File: config.mk
export PLATFORM = ihp-sg13g2
export DESIGN_NAME = seq_step_ctrl
export DESIGN_NICKNAME = d
export VERILOG_FILES = /design/src/rtl/seq_ctrl_pkg.sv /design/src/rtl/sync2.sv /design/src/rtl/seq_step_ctrl.sv
export SDC_FILE = /design/constraint.sdc
export NUM_CORES = 1
export LEC_CHECK = 0
export ABC_CLOCK_PERIOD_IN_PS = 1280
export BUFFER_PORTS_ARGS = -buffer_cell sg13g2_buf_2
export CAP_MARGIN = 10
export CORE_UTILIZATION = 40
export CTS_BUF_LIST = sg13g2_buf_8 sg13g2_buf_16
export CTS_CLUSTER_DIAMETER = 120
export DETAILED_ROUTE_END_ITERATION = 8
export GPL_ROUTABILITY_DRIVEN = 0
export PLACE_DENSITY = 0.66
export SYNTH_ARGS = -nofsm -noshare
export SYNTH_HDL_FRONTEND = slang
export SYNTH_SLANG_ARGS = --single-unit
File: constraint.sdc
create_clock -name clk -period 1.28 [get_ports clk]
set_clock_uncertainty 0.1 [all_clocks]
set_input_delay 0.192 -clock clk [delete_from_list [all_inputs] [get_ports clk]]
set_output_delay 0.192 -clock clk [all_outputs]
set_load 0.03 [all_outputs]
File: src/rtl/seq_ctrl_pkg.sv
// seq_ctrl_pkg: state encoding and mode constants shared by the step controller
package seq_ctrl_pkg;
  typedef enum logic [2:0] {IDLE, PRESS_DB, STEP, HELD, REL_DB} state_t;
  localparam logic MODE_MANUAL = 1'b0;
  localparam logic MODE_AUTO   = 1'b1;
endpackage

File: src/rtl/sync2.sv
// sync2: two-flop synchroniser for one asynchronous input bit
module sync2 (
  input  logic clk,
  input  logic reset,
  input  logic d,
  output logic q
);
  logic meta_q;
  always_ff @(posedge clk) begin
    if (reset) begin
      meta_q <= 1'b0;
      q      <= 1'b0;
    end else begin
      meta_q <= d;
      q      <= meta_q;
    end
  end
endmodule

File: src/rtl/seq_step_ctrl.sv
// seq_step_ctrl: debounced manual / timed auto step strobes for the sequence detector, plus hit counter
module seq_step_ctrl
  import seq_ctrl_pkg::*;
#(
  parameter int              DEB_CNT  = 1000000,
  parameter int              TICK_CNT = 50000000,
  parameter int              PAT_W    = 8,
  parameter logic [PAT_W-1:0] PATTERN = 8'b1010_1101,
  parameter int              HIT_W    = 4
) (
  input  logic             clk,
  input  logic             reset,
  input  logic             BTND,
  input  logic             SW1,
  input  logic             SW0,
  input  logic             hit,
  output logic             step_en,
  output logic             step_bit,
  output logic [HIT_W-1:0] hit_cnt,
  output logic             led_mode
);
  localparam int DW = $clog2(DEB_CNT) + 1;
  localparam int TW = $clog2(TICK_CNT) + 1;
  localparam int PW = (PAT_W > 1) ? $clog2(PAT_W) : 1;
  localparam logic [DW-1:0]    DEB_LAST  = DW'(DEB_CNT);
  localparam logic [TW-1:0]    TICK_LAST = TW'(TICK_CNT - 1);
  localparam logic [PW-1:0]    PTR_TOP   = PW'(PAT_W - 1);
  localparam logic [HIT_W-1:0] HIT_MAX   = '1;
  logic btn_s, sw1_s, mode_s;
  state_t state_q, state_d;
  logic [DW-1:0] ctr_q, ctr_d;
  logic [TW-1:0] tick_q, tick_d;
  logic [PW-1:0] ptr_q, ptr_d;
  logic [HIT_W-1:0] hit_cnt_q, hit_cnt_d;
  logic mode_q, step_en_q, step_en_d, step_bit_q, step_bit_d, hit_win_q;
  sync2 u_sync_btn (.clk(clk), .reset(reset), .d(BTND), .q(btn_s));
  sync2 u_sync_sw1 (.clk(clk), .reset(reset), .d(SW1),  .q(sw1_s));
  sync2 u_sync_sw0 (.clk(clk), .reset(reset), .d(SW0),  .q(mode_s));
  always_comb begin
    state_d    = state_q;
    ctr_d      = ctr_q;
    tick_d     = tick_q;
    ptr_d      = ptr_q;
    step_en_d  = 1'b0;
    step_bit_d = step_bit_q;
    // A mode flip in either direction restarts everything and suppresses any pending step
    if (mode_s != mode_q) begin
      state_d = IDLE;
      ctr_d   = '0;
      tick_d  = '0;
      ptr_d   = PTR_TOP;
    end else if (mode_q == MODE_AUTO) begin
      tick_d = (tick_q == TICK_LAST) ? '0 : tick_q + 1'b1;
      if (tick_q == TICK_LAST) begin
        step_en_d  = 1'b1;
        step_bit_d = PATTERN[ptr_q];
        ptr_d      = (ptr_q == '0) ? PTR_TOP : ptr_q - 1'b1;
      end
    end else begin
      case (state_q)
        IDLE: if (btn_s) begin
          state_d = (DEB_CNT == 1) ? STEP : PRESS_DB;
          ctr_d   = (DEB_CNT == 1) ? '0 : DW'(1);
        end
        PRESS_DB: begin
          state_d = !btn_s ? IDLE : (ctr_q + 1'b1 == DEB_LAST) ? STEP : PRESS_DB;
          ctr_d   = (!btn_s || ctr_q + 1'b1 == DEB_LAST) ? '0 : ctr_q + 1'b1;
        end
        STEP: begin
          step_en_d  = 1'b1;
          step_bit_d = sw1_s;
          state_d    = HELD;
          ctr_d      = '0;
        end
        HELD: if (!btn_s) begin
          state_d = (DEB_CNT == 1) ? IDLE : REL_DB;
          ctr_d   = (DEB_CNT == 1) ? '0 : DW'(1);
        end
        REL_DB: begin
          state_d = btn_s ? HELD : (ctr_q + 1'b1 == DEB_LAST) ? IDLE : REL_DB;
          ctr_d   = (btn_s || ctr_q + 1'b1 == DEB_LAST) ? '0 : ctr_q + 1'b1;
        end
        default: begin
          state_d = IDLE;
          ctr_d   = '0;
        end
      endcase
    end
    hit_cnt_d = (hit_win_q && hit && hit_cnt_q != HIT_MAX) ? hit_cnt_q + 1'b1 : hit_cnt_q;
  end
  always_ff @(posedge clk) begin
    if (reset) begin
      state_q    <= IDLE;
      ctr_q      <= '0;
      tick_q     <= '0;
      ptr_q      <= PTR_TOP;
      mode_q     <= MODE_MANUAL;
      step_en_q  <= 1'b0;
      step_bit_q <= 1'b0;
      hit_win_q  <= 1'b0;
      hit_cnt_q  <= '0;
    end else begin
      state_q    <= state_d;
      ctr_q      <= ctr_d;
      tick_q     <= tick_d;
      ptr_q      <= ptr_d;
      mode_q     <= mode_s;
      step_en_q  <= step_en_d;
      step_bit_q <= step_bit_d;
      hit_win_q  <= step_en_q;
      hit_cnt_q  <= hit_cnt_d;
    end
  end
  assign step_en  = step_en_q;
  assign step_bit = step_bit_q;
  assign hit_cnt  = hit_cnt_q;
  assign led_mode = mode_q;
endmodule

## After elaboration in Yosys (flattened, before gate mapping)

Memory sizes are Yosys's and may differ from the RTL's. A register that Yosys moved wholly into a read port is not among the register bits.
Cells that the tools add are included.

| operators by class | value |
|---|---|
| add/subtract/negate cells | 4 |
| order comparisons | 1 |
| equal/unequal tests | 11 |
| muxes and demuxes | 23 |
| bitwise operators | 2 |
| reduce and logical (&&, ||, !) cells | 12 |

Operators by type and width:

| cell | count |
|---|---|
| $mux W21 | 4 |
| $pmux W21 S4 | 1 |
| $add A27 B1 Y27 const B | 1 |
| $eq A27 B26 Y1 const B | 1 |
| $mux W27 | 1 |
| $add A21 B1 Y21 const B | 1 |
| $eq A21 B20 Y1 const B | 1 |
| $mux W3 | 7 |
| $pmux W3 S5 | 1 |
| $mux W1 | 7 |
| $eq A3 B2 Y1 const B | 2 |
| $logic_not A3 Y1 | 2 |
| $reduce_and A3 Y1 | 2 |
| $add A4 B1 Y4 const B | 1 |
| $lt A3 B4 Y1 const B | 1 |
| $mux W2 | 2 |
| $ne A2 B1 Y1 const B | 2 |
| $ne A4 B4 Y1 const B | 1 |
| $eq A3 B1 Y1 const B | 1 |
| $eq A3 B3 Y1 const B | 1 |
| $sub A3 B1 Y3 const B | 1 |
| $logic_and A1 B1 Y1 | 2 |
| $logic_or A1 B1 Y1 | 2 |
| $ne A2 B2 Y1 const B | 1 |
| other kinds (6) | 7 |

| storage, ports and cells | value |
|---|---|
| register bits | 68 |
| ROM bits | 8 |
| input bits | 6 |
| output and inout port bits | 7 |
| word-level logic and storage cells | 69 |
| memories kept | 1 |

Memory list:

| name | depth | bits a word | read ports | clocked after memory_dff | write ports | line | RTL |
|---|---|---|---|---|---|---|---|
| (no name shown) | 8 | 1 | 1 | 1 | 0 | seq_step_ctrl.sv:56 | `step_bit_d = PATTERN[ptr_q];` |

## Logic depth before layout (Yosys ltp)

Gate-level depths: netlist (run 1).

| depth | value |
|---|---|
| depth in word-level cells | 5 |
| mapped depth | 9 |
| mapped depth without buffers | 5 |

## Modules after synthesis

A second synthesis (run 1) with hierarchy kept.

| unflattened totals | value |
|---|---|
| cell total of the unflattened synthesis | 491 |
| area, all modules | 7542.0 um^2 |

By module, submodules not included:

| module | instances | cells an instance | area an instance (um^2) | seq. area each (um^2) |
|---|---|---|---|---|
| seq_step_ctrl | 1 | 476 | 7171.8 | 3086.3 |
| sync2 | 3 | 5 | 123.4 | 98.0 |

## Worst setup path before layout (run 1)

OpenSTA, ideal clock, no wires.

| timing path | value |
|---|---|
| path kind | reg2reg |
| start point | register ctr_q[9] |
| end point | register ctr_q[10] |
| setup time | 125 ps |
| arrival | 1173 ps |
| required time | 1055 ps |
| path slack | -118 ps |
| cell stages (with the launch flop) | 9 |
| buffers on the path | 3 |
| path through | dfrbpq_1 buf_8 nand4_1 nor4_1 a21oi_2 nor4_2 buf_8 buf_8 nor3_1 |

| on the way | value |
|---|---|
| word-level cells in the longest chain between the ends | 5 |
| elaborated cells on any way between the ends | 7 |
| those cells by class | 1 x add/sub; 1 x eq/ne; 3 x mux; 2 x reduce/logical |

Ends and longest elaborated chain:

| element | line | RTL |
|---|---|---|
| from (decl) | seq_step_ctrl.sv:31 | `logic [DW-1:0] ctr_q, ctr_d;` |
| from (signal assigned) | seq_step_ctrl.sv:104 | `ctr_q <= ctr_d;` |
| $add A21 B1 Y21 * | seq_step_ctrl.sv:67, seq_step_ctrl.sv:81 |  |
| $eq A21 B20 Y1 | seq_step_ctrl.sv:67, seq_step_ctrl.sv:81 |  |
| $logic_or A1 B1 Y1 (on tied branches) | seq_step_ctrl.sv:81, seq_step_ctrl.sv:67 |  |
| $mux W21 (on tied branches) | seq_step_ctrl.sv:81, seq_step_ctrl.sv:67 |  |
| $pmux W21 S4 * | seq_step_ctrl.sv:60 | `case (state_q)` |

Every way passes the cells marked *; elsewhere a longest branch is shown, timed or not.
A chain may end at the register's enable or synchronous reset.

## Worst setup path after layout (run 1)

| timing path | value |
|---|---|
| start point | register ctr_q[9] |
| end point | register ctr_q[19] |

Same word-level chain as after synthesis.

==> metrics.txt, run 1 <==
CTS clk-pin slew, worst paths 0.03 ns; PD cells 587 nW/um2; Tmin final 1.36 ns; internal cell power 0.00489 W; DRC violations left 0; r2r worst-path depth 7; mapped cell area 7170 um2; Worst Setup Start Kind flip-flop; hold endpoint hit_cnt[0]; slowest stage delay, CP 0.19 ns; max-fanout violation count 1; Inserted Diodes 0; critical path buffer and inverter count 2; flop2flop setup slack -0.08 ns; max-capacitance violation count 0; Initial Utilization 40.6%; CP Max Fanout 4; Routed wire per std cell 20.5 um; Pre-antenna DRT Iters 4; Total Routing Usage GR 6.30%; worst hold path depth 4; fraction of layout cells with a size suffix above 1 19.2%; Yosys warnings 1; CTS tree built; clk buf depth 2; FP Rows 35; relative slew slack 91.0%; root buf cell buf_8; Slew Limit Fails 0; Post-Synthesis Cells 439; fin crit share 107%; Avg Synthesized Cell Area 16.3 um2; most frequent cells in the layout 107 x buf_1, 69 x tiehi, 56 x dfrbpq_1, 35 x nor2_1, 35 x buf_2; Slowest cell on crit path dfrbpq_1; final WL 13,600 um; hpwl dp 9360 um; PortBufs 12; CTS Sinks 69; area leader, netlist dfrbpq_1; peak supply drop 10,100 uV; Layout area overhead 38.3%; DRT iter0 DRCs 267; Final setup viols 21; die height 169 um; critical path required time 1.34 ns; antenna-violating nets left 0; initial antenna violation count 0; vias in the first global route 3,620; H-tree depth 4; Synth area leaders dfrbpq_1 47%, xor2_1 5.5%, nand4_1 4.9%; Yosys top cell area share 47.2%; clock network power share 46.5%; predominant post-synthesis flop cell dfrbpq_1; sequential share of the synthesized area 47.2%; # fillers 948; failing checks max-fanout violations, negative setup slack; nets 662; Num CTS Buffers 17; combinational share of power 3.2%; Critical Path AT 1.42 ns; Critical R2R Capture ctr_q[19]; Top cell by count, worst path nand4_1; leading cell type in the layout, fill and taps excluded buf_1; die area 28,500 um2; Net Switching 0.000924 W; GR Overflow Total 0; post-synth cell types 34; largest net degree at the start of global routing 17; Slew @ Worst Pin 0.226 ns; r2r startpoint ctr_q[9]; HP Class primary input to flip-flop; type of the worst setup path flip-flop to flip-flop; Worst-Skew Late Latency 0.29 ns; Flop pwr share 50.3%; CP delay by family, top simple AND/OR/NAND/NOR gates; status complete, but fails checks; first-pass GRT wire length 21,200 um; hold_sp hit; #FFs+latches synth 69; IO Pins 13; Critical Path End Type flip-flop; vias per cell 5.61; Taps Inserted 0; fmax 733 MHz; Die Span X 169 um; final core occ 56.1%; Leak 547 nW; RSZ-0062 raised after global routing yes; setup ws final -0.0839 ns; Vias 3,733; Final Hold Viols 0; PnR Total Power 0.00582 W; Switching Share 15.9%; critical path cell sequence nand4_1, buf_4, nor4_2, buf_1, nand4_1, xor2_1, nor3_2; core footprint 17,700 um2
how the worst max path moves through the flow:
stage	endpoint	from	cells after the start	slack, ns
2_1_floorplan	ctr_q[19]	ctr_q[6]	6	-0.04
3_3_place_gp	tick_q[20]	tick_q[4]	8	-0.01
3_5_place_dp	ctr_q[19]	ctr_q[7]	6	-0.06
4_1_cts	flip-flop	tick_q[4]	8	-0.03
5_1_grt	ctr_q[19]	ctr_q[11]	6	-0.17
6_report	ctr_q[19]	ctr_q[9]	7	-0.08
state kept, by name, indices dropped and copies added (netlist names), 3 cells and up, named ones only:
signal	flops
tick_q	27
ctr_q	21
hit_cnt	4
state_q	3
ptr_q	3
worst min-delay path: stages:
cell and delay (ns):
buf_2 0.07, nand3_1 0.05, xor2_1 0.08, nor2_1 0.04
power by group through the flow:
stage | clock (W) | combinational, W | sequential [W]
floorplan | 0 | 0.0000958 | 0.00295
global placement | 0 | 0.000138 | 0.00295
detailed placement | 0 | 0.000142 | 0.00295
CTS | 0.00275 | 0.000159 | 0.00292
global route | 0.00285 | 0.000206 | 0.00293
finish | 0.00270 | 0.000187 | 0.00293
area by class of cell:
type | count | area, um2 | area share (%)
clock inverter | 11 | 59.9 | 0.604
tie | 69 | 501 | 5.05
multi-input combinational | 315 | 3550 | 35.9
timing repair buffer | 165 | 1530 | 15.5
sequential | 69 | 3400 | 34.3
inverter | 19 | 107 | 1.08
clock buffer | 17 | 749 | 7.56
logic make-up after synthesis:
family / Yosys count / synth area share, %
simple gates: 231 / 31.0
flops: 69 / 47.2
buf+inv: 54 / 6.48
xor+xnor: 40 / 8.10
compound gates: 38 / 5.60
mux: 6 / 1.52
other cells: 1 / 0.101
cells in the mapped netlist (7+ instances only):
cell      instances
inv_1            19
nor4_1           15
nand4_1          32
nand3_1          25
nor2b_1          17
xor2_1           27
xnor2_1          13
a21oi_1          15
o21ai_1          11
nand2_1          20
and2_1           14
buf_1            19
dfrbpq_1         69
nor3_1           29
buf_2            10
and4_1            8
nor2_1           38
a221oi_1          7
nand2b_1          8
through the flow:
step / area [um2] / hold slack [ns] / setup WS (ns) / std cells / setup TNS, ns
after floorplan: 7730 / 0.146 / -0.0384 / 507 / -0.296
after global placement: 8380 / 0.149 / -0.0119 / 602 / -0.0412
after detailed placement: 8380 / 0.148 / -0.0610 / 602 / -0.679
after CTS: 9530 / 0.0569 / -0.0280 / 650 / -0.390
after global routing: 9910 / 0.0718 / -0.167 / 665 / -4.06
final: 9910 / 0.0770 / -0.0839 / 665 / -0.775
per-layer routing:
| layer | GRT usage [%] | wire length, um | part of all wire (%) |
|---|---|---|---|
| Metal4 | 0.0641 | 447 | 3.3 |
| Metal2 | 17.8 | 8340 | 61 |
| Metal3 | 8.49 | 4860 | 36 |
| Metal5 | 0 | 0 | 0 |
what timing repair did:
action	4_1_cts	5_1_grt
endpoints found under the hold margin	4	0
setup buffers	16	17
hold buffers	4	0
endpoints found under the setup margin	36	51
resized for setup	29	49
pin swaps	31	35
Note: power is estimated with default switching activity, not from simulation.
==> inputs of run 2 (changes only) <==
--- a/config.mk
+++ b/config.mk
@@ -7,13 +7,14 @@
 export LEC_CHECK = 0
 export ABC_CLOCK_PERIOD_IN_PS = 1280
 export BUFFER_PORTS_ARGS = -buffer_cell sg13g2_buf_2
-export CAP_MARGIN = 10
+export CAP_MARGIN = 15
 export CORE_UTILIZATION = 40
 export CTS_BUF_LIST = sg13g2_buf_8 sg13g2_buf_16
 export CTS_CLUSTER_DIAMETER = 120
 export DETAILED_ROUTE_END_ITERATION = 8
 export GPL_ROUTABILITY_DRIVEN = 0
 export PLACE_DENSITY = 0.66
+export REMOVE_ABC_BUFFERS = 1
 export SYNTH_ARGS = -nofsm -noshare
 export SYNTH_HDL_FRONTEND = slang
 export SYNTH_SLANG_ARGS = --single-unit
==> run 2 against run 1 <==
Routed wire length increased by 0.35%. Final cell count is 3.0% higher. Highest routed layer unchanged. Clock-buffer cell count did not move. Critical path depth rose by 1. Worst setup slack worse by 0.0019 ns. Critical path type unchanged. The run still ends with max-fanout violations, negative setup slack unresolved.
==> metrics.txt, run 2 (synthesized netlist as in run 1, its figures left out) <==
max-capacitance violation count 0; Taps Inserted 0; hpwl dp 8840 um; FP Rows 35; core footprint 17,700 um2; fmax 732 MHz; worst hold path depth 4; vias in the first global route 3,749; root buf cell buf_8; type of the worst setup path flip-flop to flip-flop; Layout area overhead 41.2%; Largest register FFs 27; critical path buffer and inverter count 4; die height 169 um; nets 682; Worst-Skew Late Latency 0.30 ns; Initial Utilization 40.6%; CTS clk-pin slew, worst paths 0.03 ns; Pre-antenna DRT Iters 4; Final Hold Viols 0; status complete, but fails checks; critical path cell sequence buf_2, buf_1, nor4_1, a21oi_2, nor4_2, buf_2, buf_8, nor3_2; vias per cell 5.50; PortBufs 12; first-pass GRT wire length 21,200 um; Critical Path End Type flip-flop; # fillers 926; slowest stage delay, CP 0.22 ns; Slowest cell on crit path nor4_2; Critical Path AT 1.44 ns; Slew Limit Fails 0; hold slack 0.0514 ns; Final setup viols 31; fraction of layout cells with a size suffix above 1 21.3%; final WL 13,700 um; IO Pins 13; HP Class primary input to flip-flop; largest reg by FF count tick_q; Inserted Diodes 0; CP delay by family, top simple AND/OR/NAND/NOR gates; max-fanout violation count 1; CP Max Fanout 8; Num CTS Buffers 17; r2r worst-path depth 8; r2r startpoint ctr_q[13]; Slew @ Worst Pin 0.222 ns; Critical R2R Capture ctr_q[15]; most frequent cells in the layout 118 x buf_1, 69 x tiehi, 59 x dfrbpq_1, 46 x buf_2, 33 x nor2_1; die area 28,500 um2; RSZ-0062 raised after global routing yes; peak supply drop 14,100 uV; H-tree depth 4; clk buf depth 2; Leak 539 nW; antenna-violating nets left 0; fin cells 685; fin crit share 107%; initial antenna violation count 0; Total Routing Usage GR 6.36%; flop2flop setup slack -0.09 ns; Placed Cells 605; DRT iter0 DRCs 256; setup TNS -1.50 ns; hold_sp hit; Worst Setup Start Kind flip-flop; failing checks max-fanout violations, negative setup slack; post-layout instance area 10,100 um2; Vias 3,767; CTS Sinks 69; setup ws final -0.0858 ns; relative slew slack 91.2%; Die Span X 169 um; Routed wire per std cell 20.0 um; PD cells 579 nW/um2; DRC violations left 0; critical path required time 1.35 ns; GR Overflow Total 0; CTS tree built; Tmin final 1.37 ns; Top cell by count, worst path buf_2; largest net degree at the start of global routing 17; hold endpoint hit_cnt[0]; leading cell type in the layout, fill and taps excluded buf_1; Placed Instance Area 8370 um2
==> run 2: cell count changes in the layout (fill, tap and decap cells not counted), moves of 2 or more <==
cell,change
buf_1,+11
nor3_1,-10
nand2_2,-2
nand2_1,+2
buf_8,-2
a21oi_2,+3
dfrbpq_1,+3
buf_2,+11
nor2_2,+2
a21oi_1,-3
dfrbpq_2,-3
nor2_1,-2
nor3_2,+10
==> run 2: cell type report <==
class	count	area [um2]	area share [%]
Clock inverter	11	59.9	0.592
Tie cell	69	501	4.95
Clock buffer	17	749	7.41
Timing Repair Buffer	185	1670	16.5
Multi-Input combinational cell	315	3630	35.9
Inverter	19	105	1.04
Sequential cell	69	3400	33.6
==> run 2: what timing repair did <==
action	4_1_cts	5_1_grt
pin swaps	29	49
setup buffers	19	30
hold buffers	4	0
endpoints found under the setup margin	37	46
resized for setup	39	56
hold endpoints to repair	6	0
==> run 2: through the flow <==
step | total power [W] | setup WS (ns) | util (%)
6_report | 0.00585 | -0.0858 | 57.3
5_1_grt | 0.00603 | -0.193 | 57.3
4_1_cts | 0.00586 | -0.0194 | 54.2
3_3_place_gp | 0.00309 | -0.0433 | 47.4
3_5_place_dp | 0.00310 | -0.0616 | 47.4
2_1_floorplan | 0.00302 | -0.816 | -
==> run 2: worst register-to-register path, stage delays in order (launching register included) <==
cell      delay [ns]
dfrbpq_1        0.18
buf_2           0.08
buf_1           0.07
nor4_1          0.21
a21oi_2         0.12
nor4_2          0.22
buf_2           0.14
buf_8           0.09
nor3_2          0.04
==> run 2: where the power goes <==
group | total (W) | switching, W | internal, W
registers | 0.00292 | 0.00000523 | 0.00292
logic | 0.000198 | 0.000114 | 0.0000846
clock network | 0.00273 | 0.000834 | 0.00189
total | 0.00585 | 0.000952 | 0.00490
==> run 2: metal layers <==
| layer | GRT usage (%) | wire length [um] | vias up |
|---|---|---|---|
| Metal5 | 0 | 0 | - |
| Metal4 | 0.112 | 509 | 0 |
| Metal3 | 9.11 | 5280 | 92 |
| Metal2 | 17.2 | 7910 | 1660 |
| Metal1 | - | - | 2015 |
==> run 2: how the worst max path moves through the flow <==
stage	start	endpoint	depth (start not counted)
after detailed placement	ctr_q[3]	ctr_q[8]	7
after CTS	ctr_q[11]	ctr_q[17]	7
final	ctr_q[13]	ctr_q[15]	8
after floorplan	led_mode	ctr_q[10]	4
after global routing	ctr_q[0]	ctr_q[20]	8
after global placement	tick_q[8]	tick_q[22]	6
==> inputs of run 3 (changes only) <==
--- a/config.mk
+++ b/config.mk
@@ -14,6 +14,7 @@
 export DETAILED_ROUTE_END_ITERATION = 8
 export GPL_ROUTABILITY_DRIVEN = 0
 export PLACE_DENSITY = 0.66
+export RECOVER_POWER = 100
 export REMOVE_ABC_BUFFERS = 1
 export SYNTH_ARGS = -nofsm -noshare
 export SYNTH_HDL_FRONTEND = slang
==> run 3 against run 2 <==
The flow still finishes with violations (max-fanout violations, negative setup slack). Register-to-register slack barely moved. Cell area fell by 0.29%. Clock-buffer cell count did not move. Fmax fell by 0.74%. Power barely moved. Worst setup slack got worse by 0.010 ns. Critical path type unchanged. Largest power group unchanged.
==> metrics.txt, run 3 (synthesized netlist as in run 1, its figures left out) <==
status complete, but fails checks; failing checks max-fanout violations, negative setup slack; critical path buffer and inverter count 4; final WL 13,700 um; CTS clk-pin slew, worst paths 0.03 ns; Num CTS Buffers 17; vias in the first global route 3,749; relative slew slack 91.2%; Vias 3,800; Slew @ Worst Pin 0.222 ns; critical path required time 1.35 ns; flop2flop setup slack -0.1 ns; max-capacitance violation count 0; Slew Limit Fails 0; largest net degree at the start of global routing 17; PnR Total Power 0.00585 W; Largest register FFs 27; Layout area overhead 40.7%; Slowest cell on crit path nor4_2; clk buf depth 2; leading cell type in the layout, fill and taps excluded buf_1; setup ws final -0.0961 ns; Critical Path End Type flip-flop; critical path cell sequence buf_2, buf_1, nor4_1, a21oi_2, nor4_2, buf_2, buf_8, nor3_2; FP Rows 35; Final setup viols 32; DRC violations left 0; CP delay by family, top simple AND/OR/NAND/NOR gates; Pre-antenna DRT Iters 5; H-tree depth 4; Placed Instance Area 8370 um2; max-fanout violation count 1; Critical Path AT 1.45 ns; slowest stage delay, CP 0.23 ns; setup TNS -1.89 ns; IO Pins 13; fmax 727 MHz; die height 169 um; GR Overflow Total 0; Routed wire per std cell 20.0 um; CTS Sinks 69; # fillers 934; HP Class primary input to flip-flop; nets 682; Leak 539 nW; most frequent cells in the layout 127 x buf_1, 69 x tiehi, 60 x dfrbpq_1, 38 x buf_2, 33 x nor2_1; largest reg by FF count tick_q; core footprint 17,700 um2; Die Span X 169 um; CTS tree built; Inserted Diodes 0; DRT iter0 DRCs 306; vias per cell 5.55; CP Max Fanout 8; RSZ-0062 raised after global routing yes; PD cells 580 nW/um2; Worst Setup Start Kind flip-flop; first-pass GRT wire length 21,200 um; PortBufs 12; final core occ 57.1%; root buf cell buf_8; hpwl dp 8840 um; die area 28,500 um2; Tmin final 1.38 ns; Final Hold Viols 0; post-layout instance area 10,100 um2; type of the worst setup path flip-flop to flip-flop; Taps Inserted 0; antenna-violating nets left 0; initial antenna violation count 0; Total Routing Usage GR 6.36%; Initial Utilization 40.6%; fin crit share 108%; peak supply drop 14,100 uV; fraction of layout cells with a size suffix above 1 19.7%; post-place setup slack -0.0616 ns; Worst-Skew Late Latency 0.30 ns; Top cell by count, worst path buf_2
run 3: worst register-to-register path, stage delays in order (launching register included):
cell      delay [ns]
dfrbpq_1        0.18
buf_2           0.08
buf_1           0.07
nor4_1          0.21
a21oi_2         0.13
nor4_2          0.23
buf_2           0.14
buf_8           0.09
nor3_2          0.04
run 3: area by class of cell:
cell class,instances,area (um2),area share [%]
multi-input cells,315,3630,36.0
clock buffers,17,749,7.43
tie cells,69,501,4.97
repair buffers,185,1650,16.3
flip-flops and latches,69,3400,33.7
clock inverters,11,59.9,0.594
inverters,19,105,1.04
run 3: final timing paths:
| check | from | to | depth (start not counted) |
|---|---|---|---|
| setup / recovery | ctr_q[13] | ctr_q[15] | 8 |
| hold reg to reg | u_sync_sw1.meta_q | u_sync_sw1.q | 1 |
| setup reg to reg | ctr_q[13] | ctr_q[15] | 8 |
| hold / removal | hit | hit_cnt[0] | 4 |
run 3: report_power, final:
group | switching, W | internal, W
clock | 0.000831 | 0.00189
sequential | 0.00000530 | 0.00292
combinational | 0.000114 | 0.0000825
total | 0.000950 | 0.00490
run 3: layer usage:
metal / vias to the layer above / routed length, um / GRT usage [%]
Metal1: 2015 / - / -
Metal2: 1684 / 7960 / 17.2
Metal3: 101 / 5300 / 9.11
Metal4: 0 / 465 / 0.112
Metal5: - / 0 / 0
run 3: per-stage QoR:
step	instances	hold slack, ns
2_1_floorplan	472	0.143
3_3_place_gp	605	0.148
3_5_place_dp	605	0.151
4_1_cts	656	0.0374
5_1_grt	685	0.0272
6_report	685	0.0516
run 3: repair_timing:
action                                  in CTS  in global routing
endpoints found under the hold margin        6                  0
resized for setup                           39                 56
pin swaps                                   29                 49
hold buffers                                 4                  0
endpoints found under the setup margin      37                 46
setup buffers                               19                 30
